--- config.mk ---
export PLATFORM = ihp-sg13g2
export DESIGN_NAME = codec_fir_bridge
export DESIGN_NICKNAME = d
export VERILOG_FILES = /design/src/rtl/codec_bridge_pkg.sv /design/src/rtl/sync_fifo.sv /design/src/rtl/codec_fir_bridge.sv
export SDC_FILE = /design/constraint.sdc
export NUM_CORES = 1
export LEC_CHECK = 0
export BUFFER_PORTS_ARGS = -buffer_cell sg13g2_buf_2
export CAP_MARGIN = 10
export CORE_MARGIN = 20
export CORE_UTILIZATION = 45
export CTS_CLUSTER_DIAMETER = 200
export CTS_CLUSTER_SIZE = 6
export DETAILED_ROUTE_END_ITERATION = 8
export GPL_ROUTABILITY_DRIVEN = 0
export PLACE_DENSITY = 0.63
export SETUP_SLACK_MARGIN = 0.2
export SKIP_CTS_REPAIR_TIMING = 1
export SLEW_MARGIN = 20
export SYNTH_ARGS = -nofsm -noshare
export SYNTH_HDL_FRONTEND = slang
export SYNTH_SLANG_ARGS = --single-unit
--- constraint.sdc ---
create_clock -name ck -period 1.96 [get_ports ck]
set_input_delay 0.098 -clock ck [delete_from_list [all_inputs] [get_ports ck]]
set_output_delay 0.098 -clock ck [all_outputs]
set_load 0.01 [all_outputs]
--- src/rtl/codec_bridge_pkg.sv ---
// rtl/codec_bridge_pkg.sv - shared types and defaults for the codec/FIR bridge
//   DEF_DW / DEF_FW / DEF_DEPTH : default codec width, filter width, FIFO depth
//   pair_t                      : stereo sample pair {l, r}
//   in_state_t / out_state_t    : input and output FSM encodings
package codec_bridge_pkg;

  localparam int DEF_DW    = 24;
  localparam int DEF_FW    = 16;
  localparam int DEF_DEPTH = 4;

  typedef struct packed {
    logic [DEF_DW-1:0] l;
    logic [DEF_DW-1:0] r;
  } pair_t;

  typedef enum logic [1:0] {
    IN_IDLE = 2'd0,
    IN_POP  = 2'd1,
    IN_HOLD = 2'd2
  } in_state_t;

  typedef enum logic {
    OUT_IDLE = 1'b0,
    OUT_WR   = 1'b1
  } out_state_t;

endpackage

--- src/rtl/sync_fifo.sv ---
// rtl/sync_fifo.sv - single-clock FIFO with wrap-bit pointers
//   ck, rst_n   : clock, asynchronous active-low reset
//   push, din   : write strobe and data (accepted when not full, or full with a pop)
//   pop         : read strobe (ignored when empty)
//   head        : oldest entry (undefined content when empty)
//   count       : occupancy 0..DEPTH
//   full, empty : occupancy flags
module sync_fifo #(
  parameter int W     = 8,
  parameter int DEPTH = 4,
  localparam int AW   = $clog2(DEPTH)
) (
  input  logic         ck,
  input  logic         rst_n,
  input  logic         push,
  input  logic [W-1:0] din,
  input  logic         pop,
  output logic [W-1:0] head,
  output logic [AW:0]  count,
  output logic         full,
  output logic         empty
);

  logic [W-1:0] mem [DEPTH];
  logic [AW:0]  wr_ptr;
  logic [AW:0]  rd_ptr;
  logic         do_push;
  logic         do_pop;

  assign do_pop  = pop && !empty;
  // A full FIFO can still take a push when the head leaves in the same cycle.
  assign do_push = push && (!full || do_pop);

  always_ff @(posedge ck or negedge rst_n) begin
    if (!rst_n) begin
      wr_ptr <= '0;
      rd_ptr <= '0;
    end else begin
      if (do_push) wr_ptr <= wr_ptr + 1'b1;
      if (do_pop)  rd_ptr <= rd_ptr + 1'b1;
    end
  end

  always_ff @(posedge ck) begin
    if (do_push) mem[wr_ptr[AW-1:0]] <= din;
  end

  // Pointers carry one extra wrap bit, so the plain difference is the occupancy.
  assign count = wr_ptr - rd_ptr;
  assign full  = (count == (AW+1)'(DEPTH));
  assign empty = (count == '0);
  assign head  = mem[rd_ptr[AW-1:0]];

endmodule

--- src/rtl/codec_fir_bridge.sv ---
// rtl/codec_fir_bridge.sv - pairs codec ADC samples with right-channel FIR results
//   ck, rst_n                          : clock, asynchronous active-low reset
//   read_ready, readdata_left/right    : codec ADC pair, level valid
//   read                               : one-cycle pop strobe to the codec
//   write_ready                        : codec can take a DAC pair
//   write, writedata_left/right        : one-cycle DAC push strobe and pair
//   fir_in, fir_in_valid               : truncated right sample to the filter
//   fir_out, fir_out_valid             : filter result strobe
//   orphan_err                         : sticky, result arrived with no left sample waiting
module codec_fir_bridge
  import codec_bridge_pkg::*;
#(
  parameter int DEPTH = DEF_DEPTH,
  parameter int DW    = DEF_DW,
  parameter int FW    = DEF_FW
) (
  input  logic          ck,
  input  logic          rst_n,
  input  logic          read_ready,
  input  logic [DW-1:0] readdata_left,
  input  logic [DW-1:0] readdata_right,
  output logic          read,
  input  logic          write_ready,
  output logic          write,
  output logic [DW-1:0] writedata_left,
  output logic [DW-1:0] writedata_right,
  output logic [FW-1:0] fir_in,
  output logic          fir_in_valid,
  input  logic [FW-1:0] fir_out,
  input  logic          fir_out_valid,
  output logic          orphan_err
);

  localparam int AW = $clog2(DEPTH);

  in_state_t       in_st, in_nxt;
  out_state_t      out_st, out_nxt;

  logic [DW-1:0]   left_head;
  logic [AW:0]     left_count;
  logic            left_full, left_empty, left_pop;

  logic [2*DW-1:0] out_din, out_head;
  logic [AW:0]     out_count;
  logic            out_full, out_empty, out_pop;

  logic [AW+1:0]   inflight;
  logic            admit;
  logic            unused_rd_lsbs;

  // Samples held anywhere between the codec read and the DAC write; capping
  // this at DEPTH keeps both FIFOs from ever overflowing.
  assign inflight = {1'b0, left_count} + {1'b0, out_count};
  assign admit    = (inflight < (AW+2)'(DEPTH));

  assign left_pop = fir_out_valid && !left_empty;
  assign out_din  = {left_head, fir_out, {(DW-FW){1'b0}}};
  assign out_pop  = (out_st == OUT_WR);

  sync_fifo #(.W(DW), .DEPTH(DEPTH)) u_left_fifo (
    .ck    (ck),
    .rst_n (rst_n),
    .push  (in_st == IN_POP),
    .din   (readdata_left),
    .pop   (left_pop),
    .head  (left_head),
    .count (left_count),
    .full  (left_full),
    .empty (left_empty)
  );

  sync_fifo #(.W(2*DW), .DEPTH(DEPTH)) u_out_fifo (
    .ck    (ck),
    .rst_n (rst_n),
    .push  (left_pop),
    .din   (out_din),
    .pop   (out_pop),
    .head  (out_head),
    .count (out_count),
    .full  (out_full),
    .empty (out_empty)
  );

  always_ff @(posedge ck or negedge rst_n) begin
    if (!rst_n) begin
      in_st      <= IN_IDLE;
      out_st     <= OUT_IDLE;
      fir_in     <= '0;
      orphan_err <= 1'b0;
    end else begin
      in_st  <= in_nxt;
      out_st <= out_nxt;
      if (in_st == IN_POP) fir_in <= readdata_right[DW-1:DW-FW];
      if (fir_out_valid && left_empty) orphan_err <= 1'b1;
    end
  end

  // HOLD exists so the codec has a cycle to present its next pair before
  // read_ready is looked at again.
  always_comb begin
    in_nxt       = in_st;
    read         = 1'b0;
    fir_in_valid = 1'b0;
    case (in_st)
      IN_IDLE: if (read_ready && admit) in_nxt = IN_POP;
      IN_POP: begin
        read   = 1'b1;
        in_nxt = IN_HOLD;
      end
      IN_HOLD: begin
        fir_in_valid = 1'b1;
        in_nxt       = IN_IDLE;
      end
      default: in_nxt = IN_IDLE;
    endcase
  end

  always_comb begin
    out_nxt = out_st;
    write   = 1'b0;
    case (out_st)
      OUT_IDLE: if (write_ready && !out_empty) out_nxt = OUT_WR;
      OUT_WR: begin
        write   = 1'b1;
        out_nxt = OUT_IDLE;
      end
      default: out_nxt = OUT_IDLE;
    endcase
  end

  assign writedata_left  = out_empty ? '0 : out_head[2*DW-1:DW];
  assign writedata_right = out_empty ? '0 : out_head[DW-1:0];

  assign unused_rd_lsbs = ^readdata_right[DW-FW-1:0];

  a_out_no_overflow: assert property (@(posedge ck) disable iff (!rst_n)
    !(left_pop && out_full && !out_pop));
  a_left_no_overflow: assert property (@(posedge ck) disable iff (!rst_n)
    !((in_st == IN_POP) && left_full && !left_pop));

endmodule

==> results of run 1 <==
-- state kept, by name, indices dropped and copies added, names as in the netlist --
name,cells
u_out_fifo.rd_ptr,3
u_left_fifo.mem,96
u_out_fifo.mem,160
u_left_fifo.wr_ptr,3
in_st,2
u_left_fifo.rd_ptr,3
fir_in,16
u_out_fifo.wr_ptr,3
orphan_err,1
out_pop,1
-- cells by family (layout without fill, tap and decap cells) --
family,Yosys count,after routing,synth area share
xor+xnor,20,20,0.01216
flops,288,288,0.5909
other cells,2,264,0.0006080
mux,337,337,0.3096
buf+inv,73,325,0.04552
compound gates,18,18,0.007976
simple gates,82,82,0.03321
-- cell type report --
type	instances	area [um2]	area share
inverters	6	36.29	0.001215
multi-input cells	457	8666	0.2901
tie cells	264	1916	0.06415
flip-flops and latches	288	14110	0.4724
repair buffers	262	2752	0.09215
clock buffers	57	2390	0.08000
-- per-stage QoR --
| step | worst slack, ns | hold WS [ns] | power (mW) |
|---|---|---|---|
| 6_report | 0.2322 | 0.005922 | 26.99 |
| 5_1_grt | 0.08351 | -0.02851 | 28.25 |
| 4_1_cts | -0.03109 | -0.06045 | 27.13 |
| 3_5_place_dp | 0.1696 | 0.2637 | 21.34 |
| 3_3_place_gp | 0.1912 | 0.2600 | 21.20 |
| 2_1_floorplan | 0.5791 | 0.1893 | 19.12 |
-- where the power goes --
group | internal, mW | switching, mW | total (mW)
Sequential | 12.1 | 1.02 | 13.1
Combinational | 4.91 | 3.27 | 8.17
Clock | 3.87 | 1.84 | 5.72
Total | 20.9 | 6.13 | 27.0
-- worst register-to-register path: cells and delay by family (launching register included) --
family	cells	stage delay, ns
AO/OA/AOI/OAI	2	0.45
AND/OR/NAND/NOR	1	0.10
flip-flops	1	0.29
multiplexers	1	0.22
buffers and inverters	1	0.35
XOR/XNOR	1	0.21
-- Yosys cell counts, types with 3 or more instances --
cell type | instances | area (um2)
sg13g2_nand2b_1 | 6 | 54.43
sg13g2_nor2_1 | 5 | 36.29
sg13g2_dfrbpq_1 | 288 | 14110
sg13g2_nand3b_1 | 3 | 38.10
sg13g2_nor4_2 | 3 | 65.32
sg13g2_and2_1 | 42 | 381.0
sg13g2_buf_1 | 24 | 174.2
sg13g2_a21oi_1 | 10 | 90.72
sg13g2_nand2_1 | 3 | 21.77
sg13g2_mux4_1 | 64 | 2439
sg13g2_buf_2 | 6 | 54.43
sg13g2_buf_4 | 8 | 116.1
sg13g2_xnor2_1 | 13 | 188.7
sg13g2_buf_8 | 28 | 660.4
sg13g2_inv_1 | 4 | 21.77
sg13g2_mux2_1 | 273 | 4953
sg13g2_xor2_1 | 7 | 101.6
sg13g2_a221oi_1 | 3 | 43.55
sg13g2_nor2b_1 | 7 | 63.50
sg13g2_nand3_1 | 4 | 36.29
-- routing by layer --
metal	wire [um]	GRT usage	part of all wire	vias up
Metal1	-	-	-	4052
Metal2	21080	0.1632	0.53	3323
Metal3	18660	0.1212	0.47	19
Metal4	136	0	0.0034	0
Metal5	0	0	0	-
-- final timing paths --
path / to / slack (ns) / depth (start not counted)
min reg2reg: in_st[1] / 0.27 / 1
max: u_left_fifo.mem[3][2] / 0.23 / 6
max reg2reg: u_left_fifo.mem[3][2] / 0.23 / 6
max in group asynchronous: fir_in[14] / 1.05 / 4
min: u_left_fifo.mem[2][5] / 0.006 / 2
min in group asynchronous: fir_in[1] / 0.38 / 2
==> summary.md, run 1 <==
The max-fanout violation count is 0, and the number of global-route vias before repair is 8201. The residual overflow from global routing is 0, and the maximum number of pins on one net before global-route repair is 9. The run gives 3 as the clock tree buffer depth. The total clock buffers created by CTS came out at 57. The most critical setup path has its startpoint at u_left_fifo.rd_ptr[1].

Accumulated negative setup slack: 0 ns. For the pin with the worst max-slew slack, the measured transition is 0.4793 ns. The average wire length per cell after detail routing came out at 29.89 um. After technology mapping, the gate count stands at 820.

STA puts the critical path data required time at 2.15 ns. The tree is rooted in a sg13g2_buf_8. For the via count, the log shows 7394.

The tools report the post-route cell area as 0.02987 mm2. The signal on the critical path passes through nand2b_1 > a21oi_1 > xnor2_1 > a21oi_1 > buf_1 > mux2_1. The final worst clock skew was 0.009753 ns.

The largest individual stage delay along the critical path comes from the cell sg13g2_a21oi_1. The tree built by TritonCTS fans out to 288 sinks. The average footprint of a synthesized cell was 29.12 um2. The placeable core region came out at 0.05215 mm2. The run gives 1 as the total of warnings raised by yosys. Counting flops and latches in the post-synthesis netlist gives 288. Static timing analysis puts the maximum clock frequency at 0.5788 GHz. The clock transition at the registers of the reported paths was 0.02 ns; the largest incremental delay on the critical path was 0.35 ns. In this run, distinct cell masters in the synthesized netlist total 33. The number of hold violations in the final report came out at 0.

Startpoint of the worst register-to-register path: u_left_fifo.rd_ptr[1]. The main flop type after synthesis was sg13g2_dfrbpq_1. The run gives 4 as the first-pass iteration count of the detailed router.

For the number of rows created at floorplan, the log shows 60. The placed instances occupy a cell area of 0.02645 mm2. Final max-slew violation count: 0. In this run, placement finished with an instance count of 1212. The floorplan step defined a die boundary enclosing 0.07308 mm2.

Clock latency on the worst-skew pair, taken at its later pin, is 0.32 ns. The category of the worst setup path launch point is a register. The sequential element share of the synthesized area was 0.5909. The mean number of vias per cell is 5.543, and the number of diodes is 0. The detail route stage leaves a number of antenna-violating nets equal to 0. The run finished with clean final reports. Data on the critical path arrives at its endpoint at 1.92 ns.

The highest net fanout along the worst path came out at 8. The routed design could run at a clock period as short as 1.728 ns. Number of buffers and inverters on the critical path: 1.

Among cell families on the critical path, the largest total delay comes from compound AO/OA/AOI/OAI gates. The count of routing violations after the opening detailed-route iteration is 197, and the number of top-level pins is 137. In the layout the commonest cells are sg13g2_dfrbpq_1 (288), sg13g2_mux2_1 (273), sg13g2_tiehi (256), sg13g2_buf_2 (155), sg13g2_mux4_1 (64). Once layout is complete, the cells apart from fillers number 1334. The tools report the leakage dissipation as 1631 nW. The share of final-layout standard cells stronger than drive strength 1 was 0.1687. Count of inserted tapcells: 0. The category of the critical setup timing path is register to register. From synthesis to final layout, the design area changed by 25.10%.

The count of endpoints failing setup in the final report was 0. The first-pass GRT wire length came out at 59.61 mm. STA classifies the critical path endpoint as a register. Setup repair after global routing could not meet its margin everywhere.

The most common cell after layout, fill and taps aside was sg13g2_dfrbpq_1. The final clock period utilization by the worst path was 0.8815; the end-of-flow core utilization was 0.5728. For the worst slew margin relative to its limit, the log shows 0.8088. In this run the most critical hold path is launched from readdata_left[5].

The quantity of I/O buffers inserted on ports came out at 120. Summed over all layers, the routed wires come to 39.87 mm. From left edge to right edge, the die measures 270.3 um. Power spread over the standard cell area amounts to 903.5 mW/mm2. After legalization and detailed placement, the total HPWL measured 28.79 mm. The netlist area before placement was 0.02388 mm2; the initial antenna violation count was 0. The run gives 2555 as the filler cell count in the final layout. The H-tree generated during clock tree synthesis spans 3 levels.

The floorplan step set the die height to 270.3 um. TritonCTS built the clock tree. The total routing resource utilization after global routing was 0.07008. The kind of path behind the tightest hold check is input pin to register. Layout net count: 1405.

The tools report the starting utilization of the core area as 0.4579. In this design, the critical path's most frequently occurring cell is sg13g2_a21oi_1. DRC violation count after routing: 0. VDD sags by at most 11.90 mV. The tools report the max-cap check violation count as 0.
No activity file was read; power rests on OpenSTA's default activity.
==> run 2, diff against run 1 <==
CORE_ASPECT_RATIO = 2   (was unset)
CORE_UTILIZATION = 50   (was 45)
PLACE_DENSITY = 0.7   (was 0.63)
==> run 2 against run 1 <==
Combinational power decreased by 0.6%. Cell area fell by 1.3%. Via count fell by 1.5%. First-iteration DRC count increased by 2.0%. Clock power increased by 6.1%. Count of clock-buffer cells in the layout unchanged. Critical path depth increased by 1. Worst hold slack improved by 0.033 ns. Non-clock buffer count down 37. Global-route usage increased by 0.50 points. Critical path type unchanged. Highest routed layer unchanged.
==> summary.md, run 2 (synthesis results as in run 1) <==
The run finished with clean final reports. For the worst flop-to-flop path, the logic depth is 7. TritonCTS built the clock tree. Power density relative to cell area: 927.3 mW/mm2.

For the worst slew margin relative to its limit, the log shows 0.8308. The first global-routing pass estimated 58.94 mm of wire. In this run the worst setup path terminates at u_out_fifo.mem[3][25]. The tools report the count of inserted tapcells as 0.

The count of nets left with antenna violations after detail routing came out at 0. The final worst clock skew was 0.005749 ns; the share of final-layout standard cells stronger than drive strength 1 was 0.1804. In this run the register-to-register setup slack is 0.30 ns. Leaving out fill and tap cells, the most frequent cell in the layout is sg13g2_dfrbpq_1.

The starting utilization of the core area was 0.5061. The deepest level of the CTS H-tree is 3. The first TritonRoute pass finished after 4 iterations.

At the pin with the least slew margin, the transition time is 0.4243 ns. Hold timing on the final database bottoms out at a slack of 0.03867 ns. Compared with the post-synthesis result, the final layout area differs by 23.49%. The overall routed net length was 38.35 mm. The endpoint identified for the worst register-to-register timing path is u_out_fifo.mem[3][25].

Together, buffers and inverters on the worst path number 2. The core region is 0.04718 mm2. Derived from the worst setup path, the maximum achievable clock frequency is 0.6025 GHz. In this run the critical register-to-register path is launched from u_left_fifo.rd_ptr[1]. Slowest stage cell on the critical path: sg13g2_dfrbpq_1. The total routing resource utilization after global routing was 0.07510. In this run the vertical extent of the chip is 349.0 um. Summed over all nets, the half-perimeter wirelength after detailed placement is 28.41 mm. After global routing the overflow that remains totals 0.

The capturing element type of the critical path is a register. In this run the horizontal extent of the chip is 194.5 um. Overall power consumption after layout is estimated at 27.34 mW.

The most critical setup path has its startpoint at u_left_fifo.rd_ptr[1]. The logs give 0 for the max-cap check violation count and 0 for the count of endpoints failing setup in the final report. The count of routing violations after the opening detailed-route iteration was 201; the signal arrival time at the worst endpoint was 1.81 ns. Setup slack closes at 0.3002 ns.

The path class of the tightest hold or removal check is input pin to register. The non-filler instance count after layout was 1297; the maximum number of pins on one net before global-route repair was 9. Counting stages on the worst path, the most repeated cell is sg13g2_buf_1. After routing the design area is 0.02948 mm2. The number of hold violations in the final report was 0. The accumulated negative setup slack was 0 ns; the initial antenna violation count was 0. The max-fanout violation count was 0. Counting I/O delays and the setup requirement, the final critical path takes 1.660 ns. The final clock period utilization by the worst path was 0.8468. In the final design database the tool counted 1368 nets. The largest incremental delay on the critical path came out at 0.29 ns. The critical path goes through xnor2_1 > nand4_1 > nand2_2 > nor4_2 > buf_1 > buf_1 > mux2_1. The register with the most flip-flops in the layout has 160 of them.

The tools report the final max-slew violation count as 0. The longest clock path from root to sink contains 3 buffers. Prior to clock tree synthesis, the placed netlist has a worst setup slack of 0.1453 ns.

In this run the static leakage power is 1350 nW. Maximum ir drop on the vdd rail: 13.66 mV. The routed layout has 7283 vias. Setup repair after global routing could not meet its margin everywhere. The top cell types in the final layout, fill and taps aside, are sg13g2_dfrbpq_1 (286), sg13g2_mux2_1 (273), sg13g2_tiehi (256), sg13g2_buf_2 (154), sg13g2_mux4_1 (64). Of all nets on the critical path, the largest fanout is 8. The floorplan step defined a die boundary enclosing 0.06789 mm2.

During placement, the flow inserted port buffers numbering 120. Category of the worst setup path launch point: a register. Insertion delay of the later-clocked pin in the worst-skew pair: 0.27 ns. The tools report the number of top-level pins as 137. The tools report the total clock buffers created by CTS as 57. The critical path runs through a total of 7 cells. 0 antenna diodes ended up in the layout. The cell count after placement was 1224. The cell sitting at the root of the clock tree is a sg13g2_buf_16. After detailed routing, the average wire length per cell comes to 29.57 um.

The filler cells instantiated in the layout total 2150. The number of global-route vias before repair came out at 8179. The tools report the clock sink count as 288. The mean number of vias per cell was 5.615; the required arrival time at the worst endpoint was 2.11 ns. Category of the critical setup timing path: register to register. The end-of-flow core utilization was 0.6250. On the critical path the largest part of the delay comes from simple AND/OR/NAND/NOR gates. After clock tree synthesis, the clock-pin slew on the worst setup and hold paths is 0.02 ns. The number of rows created at floorplan was 81; the cell area after placement was 0.02656 mm2. The DRC violation count after routing is 0.
[run 2: cell types whose count changed in the layout (fill, tap and decap cells not counted), sizes merged]
cell	previous run	this run
buf	262	266
dlygate4sd3	57	16
[run 2: worst min path at each step]
stage          depth (start not counted)              endpoint  slack, ns                from
2_1_floorplan                          2              in_st[0]       0.19          read_ready
3_3_place_gp                           1              in_st[1]       0.26            in_st[1]
3_5_place_dp                           1              in_st[1]       0.27            in_st[1]
4_1_cts                                2             fir_in[0]      -0.02   readdata_right[8]
5_1_grt                                2  u_out_fifo.mem[3][1]      0.003          fir_out[1]
6_report                               2             fir_in[7]       0.04  readdata_right[15]
[run 2: routing by layer]
| metal | vias to the layer above | track usage | wire length [um] |
|---|---|---|---|
| Metal4 | 0 | 0.0002613 | 219 |
| Metal2 | 3245 | 0.2002 | 22400 |
| Metal3 | 45 | 0.1105 | 15730 |
| Metal5 | - | 0 | 0 |
| Metal1 | 3993 | - | - |
[run 2: cell type report]
class | instances | area (um2) | share of cell area
tie | 264 | 1916 | 0.06498
clock buffer | 57 | 2586 | 0.08769
inverter | 6 | 36.29 | 0.001231
sequential | 288 | 14110 | 0.4786
timing repair buffer | 225 | 2154 | 0.07305
multi-input combinational | 457 | 8680 | 0.2944
[run 2: power breakdown]
part,internal [mW],switching [mW]
registers,12.1,1.07
logic,4.87,3.25
clock network,4.22,1.85
==> run 3, diff against run 2 <==
ABC_AREA = 1   (was unset)
PLACE_DENSITY = 0.69   (was 0.7)
clock period = 1.6 ns   (was 1.96 ns; I/O delays follow)
==> run 3 against run 2 <==
Non-clock buffer count up 241. Combinational power up 61%. First-iteration DRC count rose to 3.3 times the previous value. Via count up 74%. Die area up 8.8%. Synthesized cell count up 99%. Power up 30%. Utilization up 4.7 points. Setup slack worse by 0.13 ns. Cell count up 74%. Register-to-register slack worse by 0.13 ns. Largest power group unchanged.
==> summary.md, run 3 <==
The first detailed-routing pass took 4 iterations. The instance count of the mapped netlist came out at 1629. The run gives 12.02 mV as the maximum ir drop on the vdd rail.

Number of diodes: 0. For the final routed database, the setup TNS stands at 0 ns. Count of routing violations after the opening detailed-route iteration: 657. Traced cell by cell, the critical path runs through inv_4 > nand2_2 > a21oi_2 > xor2_1 > buf_1 > nand2_2 > nor2b_2 > buf_8 > buf_8 > buf_16 > buf_16 > nand3_1 > nand2_1. Registers take 0.01413 mm2. For the number of top-level pins, the log shows 137.

Using the TritonRoute via totals, the vias-per-cell ratio works out to 5.609. In this run the cell area measured after placement is 0.02941 mm2. The tools report the maximum number of pins on one net before global-route repair as 9.

The tools report the capturing element type of the critical path as a register. In the layout the commonest cells are sg13g2_nand2_1 (509), sg13g2_dfrbpq_1 (278), sg13g2_tiehi (256), sg13g2_buf_2 (176), sg13g2_nand3_1 (172). The end-of-flow core utilization is 0.6716. The category of the critical setup timing path was register to register. The sequential share of power came out at 0.421.

In this run the register-to-register setup slack is 0.17 ns. The quantity of I/O buffers inserted on ports came out at 120. TritonCTS built the clock tree. The logs give 2488 for the filler cell count in the final layout and 25.27 mW for the internal portion of total power. Clock latency on the worst-skew pair, taken at its later pin, is 0.27 ns. The number of buffers and inverters on the critical path is 6. The max-cap check violation count was 0. By instance count, the leading cell after synthesis is sg13g2_nand2_1. Setup repair after global routing could not meet its margin everywhere. The number of rows created at floorplan was 85.

The required arrival time at the worst endpoint is 1.75 ns, and the combinational share of power is 0.368. The run finished with clean final reports. The average instance in the mapped netlist occupies 16.20 um2. The overall routed net length is 53.37 mm. Slowest stage cell on the critical path: sg13g2_dfrbpq_2. The total clock buffers created by CTS is 57. The most common cell after layout, fill and taps aside is sg13g2_nand2_1.

The completed layout was analyzed and its total power is 35.51 mW. In this run the cell area of the synthesized design comes to 0.02639 mm2. The run gives 0.211 as the share of power burned in the clock network.

Minimum clock period: 1.431 ns. After detailed routing, the average wire length per cell comes to 23.60 um. The leakage dissipation came out at 1343 nW. In the final design database the tool counted 2333 nets. In the synthesized netlist, the cells that appear most often are sg13g2_nand2_1 (532), sg13g2_dfrbpq_1 (288), sg13g2_nand3_1 (172). The family with the most delay on the worst path was buffers and inverters.

The net switching share of the total power works out to 0.2884. The first global-routing pass estimated 80.61 mm of wire. The tree built by TritonCTS fans out to 288 sinks. The final max-slew violation count was 0; the transition time at the pin with the least slew margin was 0.2946 ns. After legalization and detailed placement, the total HPWL measured 40.06 mm. The routed layout has 12687 vias.

After routing the design area is 0.03501 mm2. The total overflow left after global routing is 0. In this run, synthesis produced a sequential element count of 288.

The clock tree buffer depth was 3; the count of inserted tapcells was 0. The share of final-layout standard cells stronger than drive strength 1 is 0.1830, and the total of warnings raised by yosys is 1. Area enclosed by the die boundary: 0.07388 mm2. At the worst endpoint, the arrival time is 1.58 ns. The die extent in x is 202.5 um. The largest single stage delay on the critical path is 0.21 ns. After detailed routing, the number of remaining DRC violations is 0. The main flop type after synthesis is sg13g2_dfrbpq_1. After floorplanning, the core was sized to cover 0.05213 mm2. The power density relative to cell area came out at 1014 mW/mm2. Sorting the synthesized cells by area gives the leading types as sg13g2_dfrbpq_1 (53%), sg13g2_nand2_1 (15%), sg13g2_nand3_1 (5.9%), sg13g2_nand4_1 (4.0%), sg13g2_o21ai_1 (3.2%). Setup violations remaining at the end of the flow were counted as 0. The die height works out to 364.9 um.

Share of the synthesized area in the top cell type: 0.5346. Clock-pin slew was measured on the worst setup and hold paths at 0.02 ns. Based on the critical path, the design can be clocked at up to 0.6988 GHz. In this run the clock root is driven by a sg13g2_buf_16.

The layout-stage area growth over the synthesis result is 32.65%. Max-fanout violation count: 0. The kind of path behind the tightest hold check is input pin to asynchronous set/reset pin.

The count of nets left with antenna violations after detail routing is 0. In the final layout, the multi-input gates occupy 0.01008 mm2. The tools report the number of global-route vias before repair as 12104. Total routing resource utilization after global routing: 0.09238.

The final clock period utilization by the worst path was 0.8944. The worst slack at placement was -0.05414 ns; the worst slew margin relative to its limit was 0.8825. The number of hold violations in the final report is 0.

The initial antenna violation count is 0, and the number of distinct standard cells referenced by the synthesized netlist is 32. The clock tree synthesis step divided the H-tree into 3 levels. In this run the worst path has a maximum fanout of 8. The register with the most flip-flops in the layout has 160 of them. The logs give 0.5063 for the starting utilization of the core area and 0.004203 ns for the final worst clock skew. For the setup slack after layout, the log shows 0.1690 ns. The sequential element share of the synthesized area is 0.5346. The switching power came out at 10.24 mW. The category of the worst setup path launch point is a register. The biggest area contributor in the post-synthesis netlist is sg13g2_dfrbpq_1.
[run 3: changes by cell type in the layout (fill, tap and decap cells not counted), sizes merged, moves of 74 or more]
| cell | before | now |
|---|---|---|
| nand2 | 4 | 535 |
| mux2 | 273 | 16 |
| buf | 266 | 465 |
| nand3 | 4 | 172 |
| nand4 | 2 | 96 |
| o21ai | 1 | 93 |
| nor2 | 6 | 80 |
[run 3: power groups by stage]
stage / Combinational (mW) / Sequential, mW / Clock (mW)
after floorplan: 7.28 / 14.7 / 0
after global placement: 9.67 / 14.9 / 0
after detailed placement: 9.94 / 15.0 / 0
after CTS: 10.0 / 14.9 / 7.56
after global routing: 14.3 / 15.1 / 7.85
final: 13.1 / 15.0 / 7.49
[run 3: worst paths after layout]
check                                 startpoint               endpoint  cells past startpoint
max                         u_out_fifo.wr_ptr[1]   u_out_fifo.mem[3][3]                     13
min                                        rst_n  u_left_fifo.rd_ptr[2]                      1
max reg2reg                 u_out_fifo.wr_ptr[1]   u_out_fifo.mem[3][3]                     13
min reg2reg                u_out_fifo.mem[1][34]  u_out_fifo.mem[1][34]                      2
max in group asynchronous                  rst_n              fir_in[4]                      3
min in group ck                    fir_out_valid             orphan_err                      3
[run 3: final cells by class]
class                      count  area share
sequential                   288      0.4035
multi-input combinational   1130      0.2878
timing repair buffer         466      0.1702
clock buffer                  57     0.07385
tie                          264     0.05473
inverter                      57    0.009898
[run 3: kinds of logic (layout without fill, tap and decap cells)]
group | count (synthesis) | count (layout) | synth area share
compound gates | 201 | 201 | 0.07937
other cells | 2 | 264 | 0.0005500
mux | 16 | 16 | 0.01100
simple gates | 895 | 895 | 0.2730
buf+inv | 209 | 580 | 0.09164
xor+xnor | 18 | 18 | 0.009899
flops | 288 | 288 | 0.5346
[run 3: metrics by stage]
stage / hold slack (ns) / instances
after floorplan: 0.1666 / 1891
after global placement: 0.2524 / 2096
after detailed placement: 0.2518 / 2097
after CTS: -0.05774 / 2154
after global routing: 0.01150 / 2262
final: 0.05074 / 2262
[run 3: worst register-to-register path: cells and delay by family, from the launching register on]
| kind | cells | stage delay (ns) |
|---|---|---|
| buffers and inverters | 6 | 0.49 |
| and+or+nand+nor | 5 | 0.38 |
| DFF | 1 | 0.21 |
| xor gates and xnor gates | 1 | 0.15 |
| AOI/OAI and AO/OA | 1 | 0.08 |
[run 3: per-layer routing]
metal   global-route usage  vias up  routed length (um)
Metal1                   -     6727                   -
Metal2              0.2575     5677               31900
Metal3              0.1272      283               19920
Metal4                   0        0                1551
Metal5                   0        -                   0
